File: src/rtl/mips_pipe_pkg.sv
// Shared encodings for the 5-stage pipeline control logic: forwarding selects,
// hazard unit states and the hard-wired zero register.
package mips_pipe_pkg;

  localparam logic [1:0] FWD_REG   = 2'b00;
  localparam logic [1:0] FWD_MEMWB = 2'b01;
  localparam logic [1:0] FWD_EXMEM = 2'b10;

  localparam logic [4:0] REG_ZERO = 5'd0;

  typedef enum logic [1:0] {
    StRun     = 2'b00,
    StWaitMem = 2'b01,
    StErr     = 2'b10
  } hz_state_e;

endpackage

File: src/rtl/fwd_sel.sv
// EX operand source selector: picks the youngest in-flight producer of src_i,
// never forwarding register 0.
module fwd_sel
  import mips_pipe_pkg::*;
(
  input  logic [4:0] src_i,
  input  logic [4:0] ex_mem_dst_i,
  input  logic       ex_mem_regwrite_i,
  input  logic [4:0] mem_wb_dst_i,
  input  logic       mem_wb_regwrite_i,
  output logic [1:0] sel_o
);

  always_comb begin
    sel_o = FWD_REG;
    if (ex_mem_regwrite_i && (ex_mem_dst_i != REG_ZERO) && (ex_mem_dst_i == src_i)) begin
      sel_o = FWD_EXMEM;
    end else if (mem_wb_regwrite_i && (mem_wb_dst_i != REG_ZERO) && (mem_wb_dst_i == src_i)) begin
      sel_o = FWD_MEMWB;
    end
  end

endmodule

File: src/rtl/hazard_fwd_unit.sv
// Pipeline hazard control: load-use stall, branch flush, data-memory freeze with
// timeout, EX forwarding selects and saturating stall/flush counters.
module hazard_fwd_unit
  import mips_pipe_pkg::*;
#(
  parameter int unsigned WAIT_TIMEOUT = 255,
  parameter int unsigned CNT_W        = 16
) (
  input  logic             reloj,
  input  logic             reset_n,
  input  logic [4:0]       if_id_rs,
  input  logic [4:0]       if_id_rt,
  input  logic             if_id_use_rt,
  input  logic [4:0]       id_ex_rs,
  input  logic [4:0]       id_ex_rt,
  input  logic [4:0]       id_ex_dst,
  input  logic             id_ex_memread,
  input  logic [4:0]       ex_mem_dst,
  input  logic             ex_mem_regwrite,
  input  logic [4:0]       mem_wb_dst,
  input  logic             mem_wb_regwrite,
  input  logic             branch_taken,
  input  logic             dmem_busy,
  output logic             pc_en,
  output logic             enableIF,
  output logic             resetIF,
  output logic             enableID,
  output logic             resetID,
  output logic [1:0]       fwd_a,
  output logic [1:0]       fwd_b,
  output logic             mem_err,
  output logic [CNT_W-1:0] stall_cnt,
  output logic [CNT_W-1:0] flush_cnt
);

  localparam int unsigned WaitW = (WAIT_TIMEOUT < 2) ? 1 : $clog2(WAIT_TIMEOUT + 1);

  hz_state_e        state_q, state_d;
  logic [WaitW-1:0] wait_q, wait_d;
  logic             mem_err_q, mem_err_d;
  logic [CNT_W-1:0] stall_q, stall_d, flush_q, flush_d;

  logic load_use, stall_inc, flush_inc;
  logic pc_en_c, en_if_c, rst_if_c, en_id_c, rst_id_c;
  logic [1:0] sel_a, sel_b;

  assign load_use = id_ex_memread && (id_ex_dst != REG_ZERO) &&
                    ((id_ex_dst == if_id_rs) || (if_id_use_rt && (id_ex_dst == if_id_rt)));

  always_comb begin
    state_d   = state_q;
    wait_d    = wait_q;
    mem_err_d = mem_err_q;
    stall_inc = 1'b0;
    flush_inc = 1'b0;
    pc_en_c   = 1'b0;
    en_if_c   = 1'b0;
    rst_if_c  = 1'b0;
    en_id_c   = 1'b0;
    rst_id_c  = 1'b0;
    unique case (state_q)
      StRun: begin
        if (dmem_busy) begin
          state_d   = StWaitMem;
          wait_d    = '0;
          stall_inc = 1'b1;
        end else if (branch_taken) begin
          // Flush wins over load-use: the stalled instruction is squashed anyway.
          pc_en_c   = 1'b1;
          en_if_c   = 1'b1;
          rst_if_c  = 1'b1;
          en_id_c   = 1'b1;
          rst_id_c  = 1'b1;
          flush_inc = 1'b1;
        end else if (load_use) begin
          en_id_c   = 1'b1;
          rst_id_c  = 1'b1;
          stall_inc = 1'b1;
        end else begin
          pc_en_c = 1'b1;
          en_if_c = 1'b1;
          en_id_c = 1'b1;
        end
      end
      StWaitMem: begin
        stall_inc = 1'b1;
        if (!dmem_busy) begin
          state_d = StRun;
          wait_d  = '0;
        end else if (wait_q == WaitW'(WAIT_TIMEOUT)) begin
          state_d   = StErr;
          mem_err_d = 1'b1;
        end else begin
          wait_d = wait_q + WaitW'(1);
        end
      end
      StErr: begin
        mem_err_d = 1'b1;
      end
      default: begin
        state_d = StRun;
      end
    endcase
  end

  always_comb begin
    stall_d = stall_q;
    flush_d = flush_q;
    if (stall_inc && (stall_q != '1)) stall_d = stall_q + CNT_W'(1);
    if (flush_inc && (flush_q != '1)) flush_d = flush_q + CNT_W'(1);
  end

  always_ff @(posedge reloj or negedge reset_n) begin
    if (!reset_n) begin
      state_q   <= StRun;
      wait_q    <= '0;
      mem_err_q <= 1'b0;
      stall_q   <= '0;
      flush_q   <= '0;
    end else begin
      state_q   <= state_d;
      wait_q    <= wait_d;
      mem_err_q <= mem_err_d;
      stall_q   <= stall_d;
      flush_q   <= flush_d;
    end
  end

  fwd_sel u_fwd_a (
    .src_i             (id_ex_rs),
    .ex_mem_dst_i      (ex_mem_dst),
    .ex_mem_regwrite_i (ex_mem_regwrite),
    .mem_wb_dst_i      (mem_wb_dst),
    .mem_wb_regwrite_i (mem_wb_regwrite),
    .sel_o             (sel_a)
  );

  fwd_sel u_fwd_b (
    .src_i             (id_ex_rt),
    .ex_mem_dst_i      (ex_mem_dst),
    .ex_mem_regwrite_i (ex_mem_regwrite),
    .mem_wb_dst_i      (mem_wb_dst),
    .mem_wb_regwrite_i (mem_wb_regwrite),
    .sel_o             (sel_b)
  );

  // Reset forces the pipeline registers into bubble and blocks all loads.
  assign pc_en     = reset_n & pc_en_c;
  assign enableIF  = reset_n & en_if_c;
  assign enableID  = reset_n & en_id_c;
  assign resetIF   = ~reset_n | rst_if_c;
  assign resetID   = ~reset_n | rst_id_c;
  assign fwd_a     = reset_n ? sel_a : FWD_REG;
  assign fwd_b     = reset_n ? sel_b : FWD_REG;
  assign mem_err   = mem_err_q;
  assign stall_cnt = stall_q;
  assign flush_cnt = flush_q;

endmodule
File: config.mk
export PLATFORM = ihp-sg13g2
export DESIGN_NAME = hazard_fwd_unit
export DESIGN_NICKNAME = d
export VERILOG_FILES = /design/src/rtl/mips_pipe_pkg.sv /design/src/rtl/fwd_sel.sv /design/src/rtl/hazard_fwd_unit.sv
export SDC_FILE = /design/constraint.sdc
export NUM_CORES = 1
export LEC_CHECK = 0
export BUFFER_PORTS_ARGS = -buffer_cell sg13g2_buf_2
export CORE_ASPECT_RATIO = 0.75
export CORE_MARGIN = 22
export CORE_UTILIZATION = 45
export CTS_CLUSTER_DIAMETER = 40
export DETAILED_ROUTE_END_ITERATION = 12
export MAX_ROUTING_LAYER = Metal4
export PLACE_DENSITY = 0.71
export SLEW_MARGIN = 20
export SYNTH_ARGS = -nofsm -noshare
export SYNTH_HDL_FRONTEND = slang
export SYNTH_SLANG_ARGS = --single-unit
File: constraint.sdc
create_clock -name reloj -period 1.1 [get_ports reloj]
set_input_delay 0.165 -clock reloj [delete_from_list [all_inputs] [get_ports reloj]]
set_output_delay 0.165 -clock reloj [all_outputs]
set_load 0.1 [all_outputs]
==> results_dict.tcl, run 1 <==
set metrics [dict create \
    rsz0062_at_grt "yes" \
    drv_cap 0 \
    p_leak_nw 223 \
    synth_cells 250 \
    syn_nets 293 \
    ys.flop_type "dfrbpq_1" \
    cp_max_fo 3 \
    cp-end-kind "output port" \
    whs_ns 0.112 \
    synth-seq-cells 43 \
    failed_checks "setup timing" \
    avgSynthCellArea_um2 17.5 \
    port_buffers 84 \
    cts-root-buf "buf_4" \
    dpl_cell_area_um2 6010 \
    drt_iter0_markers 100 \
    cts.path.max_buffers 2 \
    max_freq_mhz 762 \
    clkTransAtPathRegs_ns 0.05 \
    coreArea_um2 9460 \
    drt_first_pass_iters 4 \
    instances_no_fill 447 \
    rows 22 \
    syn_area_um2 4390 \
    finalCriticalPeriod_ns 1.31 \
    fin_nets 486 \
    grt_pass1_vias 2477 \
    slowest_delay_ns 0.24 \
    fin_util 0.728 \
    wl_metal2_mm 6.29 \
    fill_cells 426 \
    ctsHtreeMaxLevel 3 \
    drive_gt1_frac 0.400 \
    grt_usage 0.0964 \
    drv_fanout 0 \
    grt_pass1_wl_mm 15.7 \
    tritoncts "done" \
    finalHoldViolCount 0 \
    synth.yosys.seq_area_share 0.480 \
    path_common_cell "buf_16" \
    dr_wl_metal3_mm 4.35 \
    routed_via_density 5.36 \
    placed_cells 397 \
    final.period_utilization 1.19 \
    drtAntennaViolNets 0 \
    maxSlewHeadroom 0.908 \
    wl_metal4_um 183 \
    mostFrequentLayoutCells "buf_1 (82), buf_2 (82), dfrbpq_2 (32)" \
    die-height_um 130 \
    antenna_found_initial 0 \
    ys_types 27 \
    numCtsBuffers 9 \
    crit_chain "buf_16 > or4_2 > o21ai_1 > buf_2 > or2_1 > nor2_2 > nor2b_2 > buf_16" \
    setup_viol 26 \
    post-route-drc-count 0 \
    io_pins 85 \
    area_delta_synth_final_pct 57.1 \
    die_area_um2 20500 \
    worst_clock_skew_ns 0.00619 \
    antenna_cells 0 \
    vias 2398 \
    wl_mm 10.8 \
    fin_ws_ns -0.213 \
    status "finished, violations left" \
    stdcell_area_um2 6890 \
    ys.warnings.count 1 \
    gp_congestion 0.678 \
    ir_drop_v 0.00985 \
    power_density_nw_per_um2 695 \
    nWellTaps 0 \
    crit_required_ns 0.94 \
    cts.sinks 43 \
    start_util 0.464 \
    wire_per_inst_um 24.2 \
    tightest_slew_ns 0.232 \
    clk_latency_ns 0.23 \
    grt_overflow_total 0 \
    slowest_stage "or4_2" \
    worstPathArrival_ns 1.15 \
    path_class "in2out" \
    worstHoldPathType "in2reg" \
    crit_path_start_kind "primary input" \
    finalMaxSlewViolations 0 \
    dp_hpwl_mm 8.24 \
    die_w_um 158 \
    grt_start_max_net_pins 9 \
]
## state kept, by name, summed over array words and instances, names as in the netlist
register   count
flush_cnt     16
wait_q         8
stall_cnt     16
mem_err        1
state_q        2
## per-stage QoR
stage	setup TNS (ns)	power (W)	worst slack (ns)
global placement	-3.30	0.00403	-0.197
finish	-2.84	0.00479	-0.213
global route	-4.84	0.00496	-0.282
CTS	-1.68	0.00477	-0.186
floorplan	-7.72	0.00357	-0.364
detailed placement	-3.88	0.00405	-0.233
## cells in the mapped netlist (all sizes together) (6+ instances only)
cell    number  area (um2)
xnor2       28         406
and4         6        87.1
nor4         8        98.0
nand2       17         123
nand4       12         131
xor2        30         435
nand3       17         154
and2        10        90.7
dfrbpq      43        2110
nor2        16         116
nand2b       6        54.4
o21ai       12         109
a21oi        7        63.5
## per-layer routing
layer / vias to the layer above / track usage / part of all wire
Metal5: - / - / 0
Metal4: 0 / 0 / 0.017
Metal3: 36 / 0.108 / 0.40
Metal2: 1060 / 0.178 / 0.58
Metal1: 1302 / - / -
## worst paths after layout
check / from / end / slack, ns / depth (start not counted)
setup / recovery: id_ex_dst[3] / pc_en / -0.21 / 8
hold / removal: dmem_busy / state_q[0]$_DFFE_PN0P_ / 0.11 / 3
setup reg to reg: stall_cnt[3]$_DFFE_PN0P_ / stall_cnt[0]$_DFFE_PN0P_ / -0.15 / 7
hold reg to reg: flush_cnt[5]$_DFFE_PN0P_ / flush_cnt[5]$_DFFE_PN0P_ / 0.29 / 1
max in group asynchronous: reset_n / wait_q[0]$_DFFE_PN0P_ / 0.33 / 4
min in group asynchronous: reset_n / flush_cnt[5]$_DFFE_PN0P_ / 0.25 / 2
## cell families (layout without fill, tap and decap cells)
| group | after synthesis | in the layout | synth area share |
|---|---|---|---|
| AO/OA/AOI/OAI | 27 | 27 | 0.0612 |
| XOR/XNOR | 58 | 58 | 0.192 |
| buffers and inverters | 9 | 206 | 0.0182 |
| flip-flops | 43 | 43 | 0.480 |
| multiplexers | 1 | 1 | 0.00414 |
| AND/OR/NAND/NOR | 112 | 112 | 0.244 |
## critical path, delay by kind of cell
kind / cells / cell delay, ns
and+or+nand+nor: 4 / 0.54
buffers and inverters: 3 / 0.31
AOI/OAI and AO/OA: 1 / 0.13
## repair_timing
action | 4_1_cts | 5_1_grt
hold buffers | 0 | 0
gates resized for setup | 30 | 25
setup buffers | 16 | 26
setup endpoints to repair | 34 | 42
pin swaps | 23 | 40
## final cells by class
| type | instances | area [um2] | share of cell area |
|---|---|---|---|
| Clock buffer | 10 | 138 | 0.0200 |
| Clock inverter | 5 | 27.2 | 0.00395 |
| Timing Repair Buffer | 186 | 2170 | 0.315 |
| Sequential cell | 43 | 2160 | 0.314 |
| Multi-Input combinational cell | 198 | 2360 | 0.343 |
| Inverter | 5 | 29.0 | 0.00421 |
## power by group
part | internal, W | switching (W) | total (W)
Sequential | 0.00243 | 0.0000588 | 0.00249
Combinational | 0.000499 | 0.00113 | 0.00163
Clock | 0.000324 | 0.000349 | 0.000673
Note: power is estimated with default switching activity, not from simulation.
==> inputs of run 2 (changes only) <==
--- a/config.mk
+++ b/config.mk
@@ -6,13 +6,15 @@
 export NUM_CORES = 1
 export LEC_CHECK = 0
 export BUFFER_PORTS_ARGS = -buffer_cell sg13g2_buf_2
+export CELL_PAD_IN_SITES_DETAIL_PLACEMENT = 0
+export CELL_PAD_IN_SITES_GLOBAL_PLACEMENT = 1
 export CORE_ASPECT_RATIO = 0.75
 export CORE_MARGIN = 22
-export CORE_UTILIZATION = 45
+export CORE_UTILIZATION = 37
 export CTS_CLUSTER_DIAMETER = 40
 export DETAILED_ROUTE_END_ITERATION = 12
 export MAX_ROUTING_LAYER = Metal4
-export PLACE_DENSITY = 0.71
+export PLACE_DENSITY = 0.74
 export SLEW_MARGIN = 20
 export SYNTH_ARGS = -nofsm -noshare
 export SYNTH_HDL_FRONTEND = slang
==> run 2 against run 1 <==
Net effect:
- the run still ends with setup timing unresolved
- sequential share of layout area grew 0.21 points
- clock power is 2% higher
- sequential power is essentially flat
- routed wire length fell by 2.9%
- register-to-register slack improved by 0.03 ns
- power down 0.19%
- cell area down 0.66%
- fmax rose by 3.6%
- hold slack got worse by 0.0058 ns
==> results_dict.tcl, run 2 (synthesis results as in run 1) <==
set metrics [dict create \
    status "finished, violations left" \
    drv_fanout 0 \
    drt_first_pass_iters 4 \
    failed_checks "setup timing" \
    die-height_um 138 \
    drv_cap 0 \
    wl_metal2_mm 6.00 \
    antenna_cells 0 \
    tightest_slew_ns 0.223 \
    grt_overflow_total 0 \
    worstHoldPathType "in2reg" \
    worst_clock_skew_ns 0.00791 \
    finalCriticalPeriod_ns 1.27 \
    setup_viol 28 \
    crit_chain "buf_16 > or4_2 > o21ai_1 > buf_2 > or2_1 > nor2_2 > nor2b_2 > buf_16" \
    gp_congestion 0.642 \
    io_pins 85 \
    clkTransAtPathRegs_ns 0.05 \
    path_buf_inv 3 \
    grt_pass1_vias 2534 \
    drt_iter0_markers 120 \
    holdBufCountCts 0 \
    dp_hpwl_mm 8.24 \
    tritoncts "done" \
    cp-end-kind "output port" \
    final.period_utilization 1.15 \
    ir_drop_v 0.0134 \
    cts-root-buf "buf_4" \
    crit_family "simple AND/OR/NAND/NOR gates" \
    p_int_w 0.00325 \
    fin_util 0.602 \
    wl_mm 10.5 \
    coreArea_um2 11400 \
    worstPathArrival_ns 1.10 \
    grt_start_max_net_pins 9 \
    mostFrequentLayoutCell "buf_2" \
    antenna_found_initial 0 \
    cts.path.max_buffers 2 \
    rsz0062_at_grt "yes" \
    maxSlewHeadroom 0.911 \
    crit_required_ns 0.94 \
    vias 2393 \
    switching_share 0.321 \
    grt_pass1_wl_mm 15.9 \
    ctsHtreeMaxLevel 3 \
    nWellTaps 0 \
    mostFrequentLayoutCells "buf_2 (83), buf_1 (80), dfrbpq_2 (32)" \
    die_area_um2 23500 \
    post-place-ws_ns -0.234 \
    finalMaxSlewViolations 0 \
    drtAntennaViolNets 0 \
    fill_cells 617 \
    post-route-drc-count 0 \
    wire_per_inst_um 23.7 \
    area_delta_synth_final_pct 56.0 \
    path_common_cell "buf_16" \
    grt_usage 0.0820 \
    clk_latency_ns 0.23 \
    die_w_um 170 \
    max_freq_mhz 789 \
    rows 24 \
    drive_gt1_frac 0.404 \
    routed_via_density 5.40 \
    crit_path_start_kind "primary input" \
    instances_no_fill 443 \
    p_leak_nw 334 \
    fin_ws_ns -0.167 \
    cts.sinks 43 \
    wl_metal4_um 130 \
    port_buffers 84 \
    power_frac_clock 0.143 \
    cp_max_fo 3 \
    placed_cells 406 \
    finalHoldViolCount 0 \
    switchingPower_w 0.00154 \
    slowest_delay_ns 0.24 \
    fin_setup_tns_ns -1.96 \
    dr_wl_metal3_mm 4.38 \
    pwr-share-seq 0.521 \
    path_class "in2out" \
    p_comb_frac 0.336 \
    start_util 0.386 \
    fin_nets 482 \
    power_density_nw_per_um2 699 \
    slowest_stage "or4_2" \
    numCtsBuffers 9 \
]
-- run 2: changes by cell type in the layout (fill, tap and decap cells not counted), sizes merged --
cell  change
buf       -4
-- run 2: routing by layer --
| metal | GRT usage | vias up | part of all wire |
|---|---|---|---|
| Metal2 | 0.151 | 1073 | 0.57 |
| Metal4 | 0 | 0 | 0.012 |
| Metal1 | - | 1293 | - |
| Metal5 | - | - | 0 |
| Metal3 | 0.0924 | 27 | 0.42 |
-- run 2: worst min-delay path, cell delays in order --
cell and delay [ns]:
buf_2 0.07, nand2b_1 0.04, a21oi_1 0.03
-- run 2: power by group through the flow --
stage	combinational [W]	sequential (W)	clock, W
after floorplan	0.000287	0.00329	0
after global placement	0.00152	0.00252	0
after detailed placement	0.00154	0.00252	0
after CTS	0.00159	0.00249	0.000710
after global routing	0.00170	0.00250	0.000752
final	0.00161	0.00249	0.000685
-- run 2: final cells by class --
type	count	area (um2)	share of cell area
clock buffer	10	138	0.0201
clock inverter	5	27.2	0.00398
inverter	5	29.0	0.00424
multi-input combinational	198	2360	0.345
sequential	43	2160	0.316
timing repair buffer	182	2120	0.310
-- run 2: worst paths after layout --
| check | startpoint | end | slack [ns] | depth (start not counted) |
|---|---|---|---|---|
| setup / recovery | id_ex_dst[1] | enableIF | -0.17 | 8 |
| hold / removal | dmem_busy | state_q[0]$_DFFE_PN0P_ | 0.11 | 3 |
| setup reg to reg | stall_cnt[4]$_DFFE_PN0P_ | stall_cnt[15]$_DFFE_PN0P_ | -0.12 | 8 |
| hold reg to reg | flush_cnt[11]$_DFFE_PN0P_ | flush_cnt[11]$_DFFE_PN0P_ | 0.28 | 1 |
| max in group asynchronous | reset_n | flush_cnt[15]$_DFFE_PN0P_ | 0.36 | 4 |
| min in group asynchronous | reset_n | stall_cnt[4]$_DFFE_PN0P_ | 0.35 | 3 |
-- run 2: repair_timing --
action / 4_1_cts / 5_1_grt
pin swaps: 21 / 45
cloned: 0 / 0
endpoints found under the setup margin: 31 / 45
hold endpoints to repair: 0 / 0
setup buffers: 16 / 20
gates resized for setup: 23 / 33
-- run 2: per-stage QoR --
stage,total power (W),hold WS (ns),cell area [um2]
global route,0.00496,0.103,6850
detailed placement,0.00406,0.272,6070
finish,0.00478,0.106,6850
global placement,0.00404,0.272,6070
floorplan,0.00357,0.251,4520
CTS,0.00479,0.0879,6550
==> inputs of run 3 (changes only) <==
--- a/config.mk
+++ b/config.mk
@@ -5,7 +5,7 @@
 export SDC_FILE = /design/constraint.sdc
 export NUM_CORES = 1
 export LEC_CHECK = 0
-export BUFFER_PORTS_ARGS = -buffer_cell sg13g2_buf_2
+export BUFFER_PORTS_ARGS = -buffer_cell sg13g2_buf_4
 export CELL_PAD_IN_SITES_DETAIL_PLACEMENT = 0
 export CELL_PAD_IN_SITES_GLOBAL_PLACEMENT = 1
 export CORE_ASPECT_RATIO = 0.75
==> run 3 against run 2 <==
Net effect:
- the run still ends with setup timing unresolved
- first-iteration DRC count is 29% lower
- routed wire length grew 1.2%
- worst setup slack improved by 0.038 ns
- power increased by 2.7%
- critical path type is now reg2reg
==> results_dict.tcl, run 3 (synthesis results as in run 1) <==
set metrics [dict create \
    cts-root-buf "buf_4" \
    worstHoldPathType "in2reg" \
    status "finished, violations left" \
    rows 24 \
    hp-start "dmem_busy" \
    cp-startpoint "stall_cnt[7]$_DFFE_PN0P_" \
    mostFrequentLayoutCell "buf_1" \
    mostFrequentLayoutCells "buf_1 (81), buf_4 (74), dfrbpq_2 (32)" \
    slowest_delay_ns 0.19 \
    numCtsBuffers 9 \
    die_area_um2 23500 \
    clk_latency_ns 0.23 \
    drv_fanout 0 \
    min_path_cells 3 \
    fin_util 0.619 \
    multi_input_area_um2 2360 \
    crit_chain "nand4_1 > buf_2 > nor4_2 > or4_1 > o21ai_1 > buf_2 > buf_8 > nand3_1 > xnor2_1" \
    cts.path.max_buffers 2 \
    coreArea_um2 11400 \
    finalHoldViolCount 0 \
    clkTransAtPathRegs_ns 0.05 \
    tritoncts "done" \
    regArea_um2 2160 \
    stdcell_area_um2 7040 \
    grt_usage 0.0820 \
    io_pins 85 \
    die-height_um 138 \
    grt_pass1_wl_mm 15.8 \
    area_delta_synth_final_pct 60.4 \
    dpl_cell_area_um2 6230 \
    path_common_cell "buf_2" \
    failed_checks "setup timing" \
    rr_worst_depth 9 \
    port_buffers 84 \
    gp_congestion 0.639 \
    worst_clock_skew_ns 0.00428 \
    grt_start_max_net_pins 9 \
    final.period_utilization 1.12 \
    wire_per_inst_um 24.0 \
    dp_hpwl_mm 8.53 \
    fill_cells 588 \
    ir_drop_v 0.0175 \
    antenna_cells 0 \
    cts.sinks 43 \
    grt_pass1_vias 2515 \
    tightest_slew_ns 0.263 \
    power_density_nw_per_um2 698 \
    post-route-drc-count 0 \
    cp_max_fo 6 \
    crit_required_ns 1.20 \
    fin_nets 482 \
    p_leak_nw 331 \
    max_freq_mhz 814 \
    antenna_found_initial 0 \
    drv_cap 0 \
    worstPathArrival_ns 1.33 \
    finalCriticalPeriod_ns 1.23 \
    rsz0062_at_grt "yes" \
    slowest_stage "dfrbpq_2" \
    grt_overflow_total 0 \
    maxSlewHeadroom 0.895 \
    r2r-start "stall_cnt[7]$_DFFE_PN0P_" \
    drt_iter0_markers 85 \
    wl_mm 10.6 \
    ctsHtreeMaxLevel 3 \
    drtAntennaViolNets 0 \
    cp-end-kind "register" \
    finalMaxSlewViolations 0 \
    routed_via_density 5.32 \
    path_class "reg2reg" \
    drt_first_pass_iters 4 \
    fin_ws_ns -0.129 \
    setup_viol 27 \
    nWellTaps 0 \
    crit_path_start_kind "register" \
    start_util 0.386 \
    drive_gt1_frac 0.397 \
    die_w_um 170 \
    vias 2355 \
]
-- run 3: cell types whose count changed in the layout (fill, tap and decap cells not counted) --
cell / before / now
or2_2: 1 / 0
a21oi_2: 1 / 2
and2_2: 3 / 1
and2_1: 7 / 9
buf_1: 80 / 81
or2_1: 3 / 4
a21oi_1: 6 / 5
buf_16: 15 / 5
buf_4: 9 / 74
buf_8: 5 / 19
buf_2: 83 / 13
-- run 3: critical path: cells and delay by family (launching register included) --
kind | cells | cell delay (ns)
buffers and inverters | 3 | 0.32
XOR/XNOR | 1 | 0.09
AO/OA/AOI/OAI | 1 | 0.07
AND/OR/NAND/NOR | 4 | 0.43
flip-flops | 1 | 0.19
-- run 3: power breakdown --
| part | switching (W) | total [W] | internal [W] |
|---|---|---|---|
| sequential | 0.0000596 | 0.00249 | 0.00243 |
| combinational | 0.00114 | 0.00173 | 0.000599 |
| clock | 0.000363 | 0.000688 | 0.000325 |
| total | 0.00156 | 0.00491 | 0.00336 |
-- run 3: path summary, 6_finish.rpt --
| path | end | slack (ns) |
|---|---|---|
| min in group asynchronous | stall_cnt[6]$_DFFE_PN0P_ | 0.40 |
| max reg2reg | stall_cnt[6]$_DFFE_PN0P_ | -0.13 |
| min | state_q[0]$_DFFE_PN0P_ | 0.09 |
| min reg2reg | flush_cnt[11]$_DFFE_PN0P_ | 0.29 |
| max in group asynchronous | wait_q[4]$_DFFE_PN0P_ | 0.38 |
| max | stall_cnt[6]$_DFFE_PN0P_ | -0.13 |
-- run 3: cell type report --
cell class,instances,share of cell area
flip-flops and latches,43,0.308
inverters,5,0.00412
multi-input cells,198,0.336
clock inverters,5,0.00387
repair buffers,182,0.329
clock buffers,10,0.0196
-- run 3: routing by layer --
layer / global-route usage / wire length (um)
Metal3: 0.0992 / 4570
Metal5: - / 0
Metal2: 0.142 / 6040
Metal4: 0 / 29
-- run 3: repair_timing --
item,4_1_cts,5_1_grt
hold buffers,0,0
setup buffers,17,10
pin swaps,25,47
resized for setup,34,27
setup endpoints to repair,33,51
-- run 3: stage by stage --
step           total power, W  setup TNS, ns  setup WS (ns)  cells  hold WS, ns
6_report              0.00491          -2.17         -0.129    443       0.0950
5_1_grt               0.00508          -4.89         -0.204    443       0.0970
4_1_cts               0.00489          -1.88         -0.133    437       0.0912
3_5_place_dp          0.00417          -3.84         -0.264    405        0.274
3_3_place_gp          0.00415          -3.49         -0.256    405        0.274
2_1_floorplan         0.00357          -7.72         -0.364    250        0.251
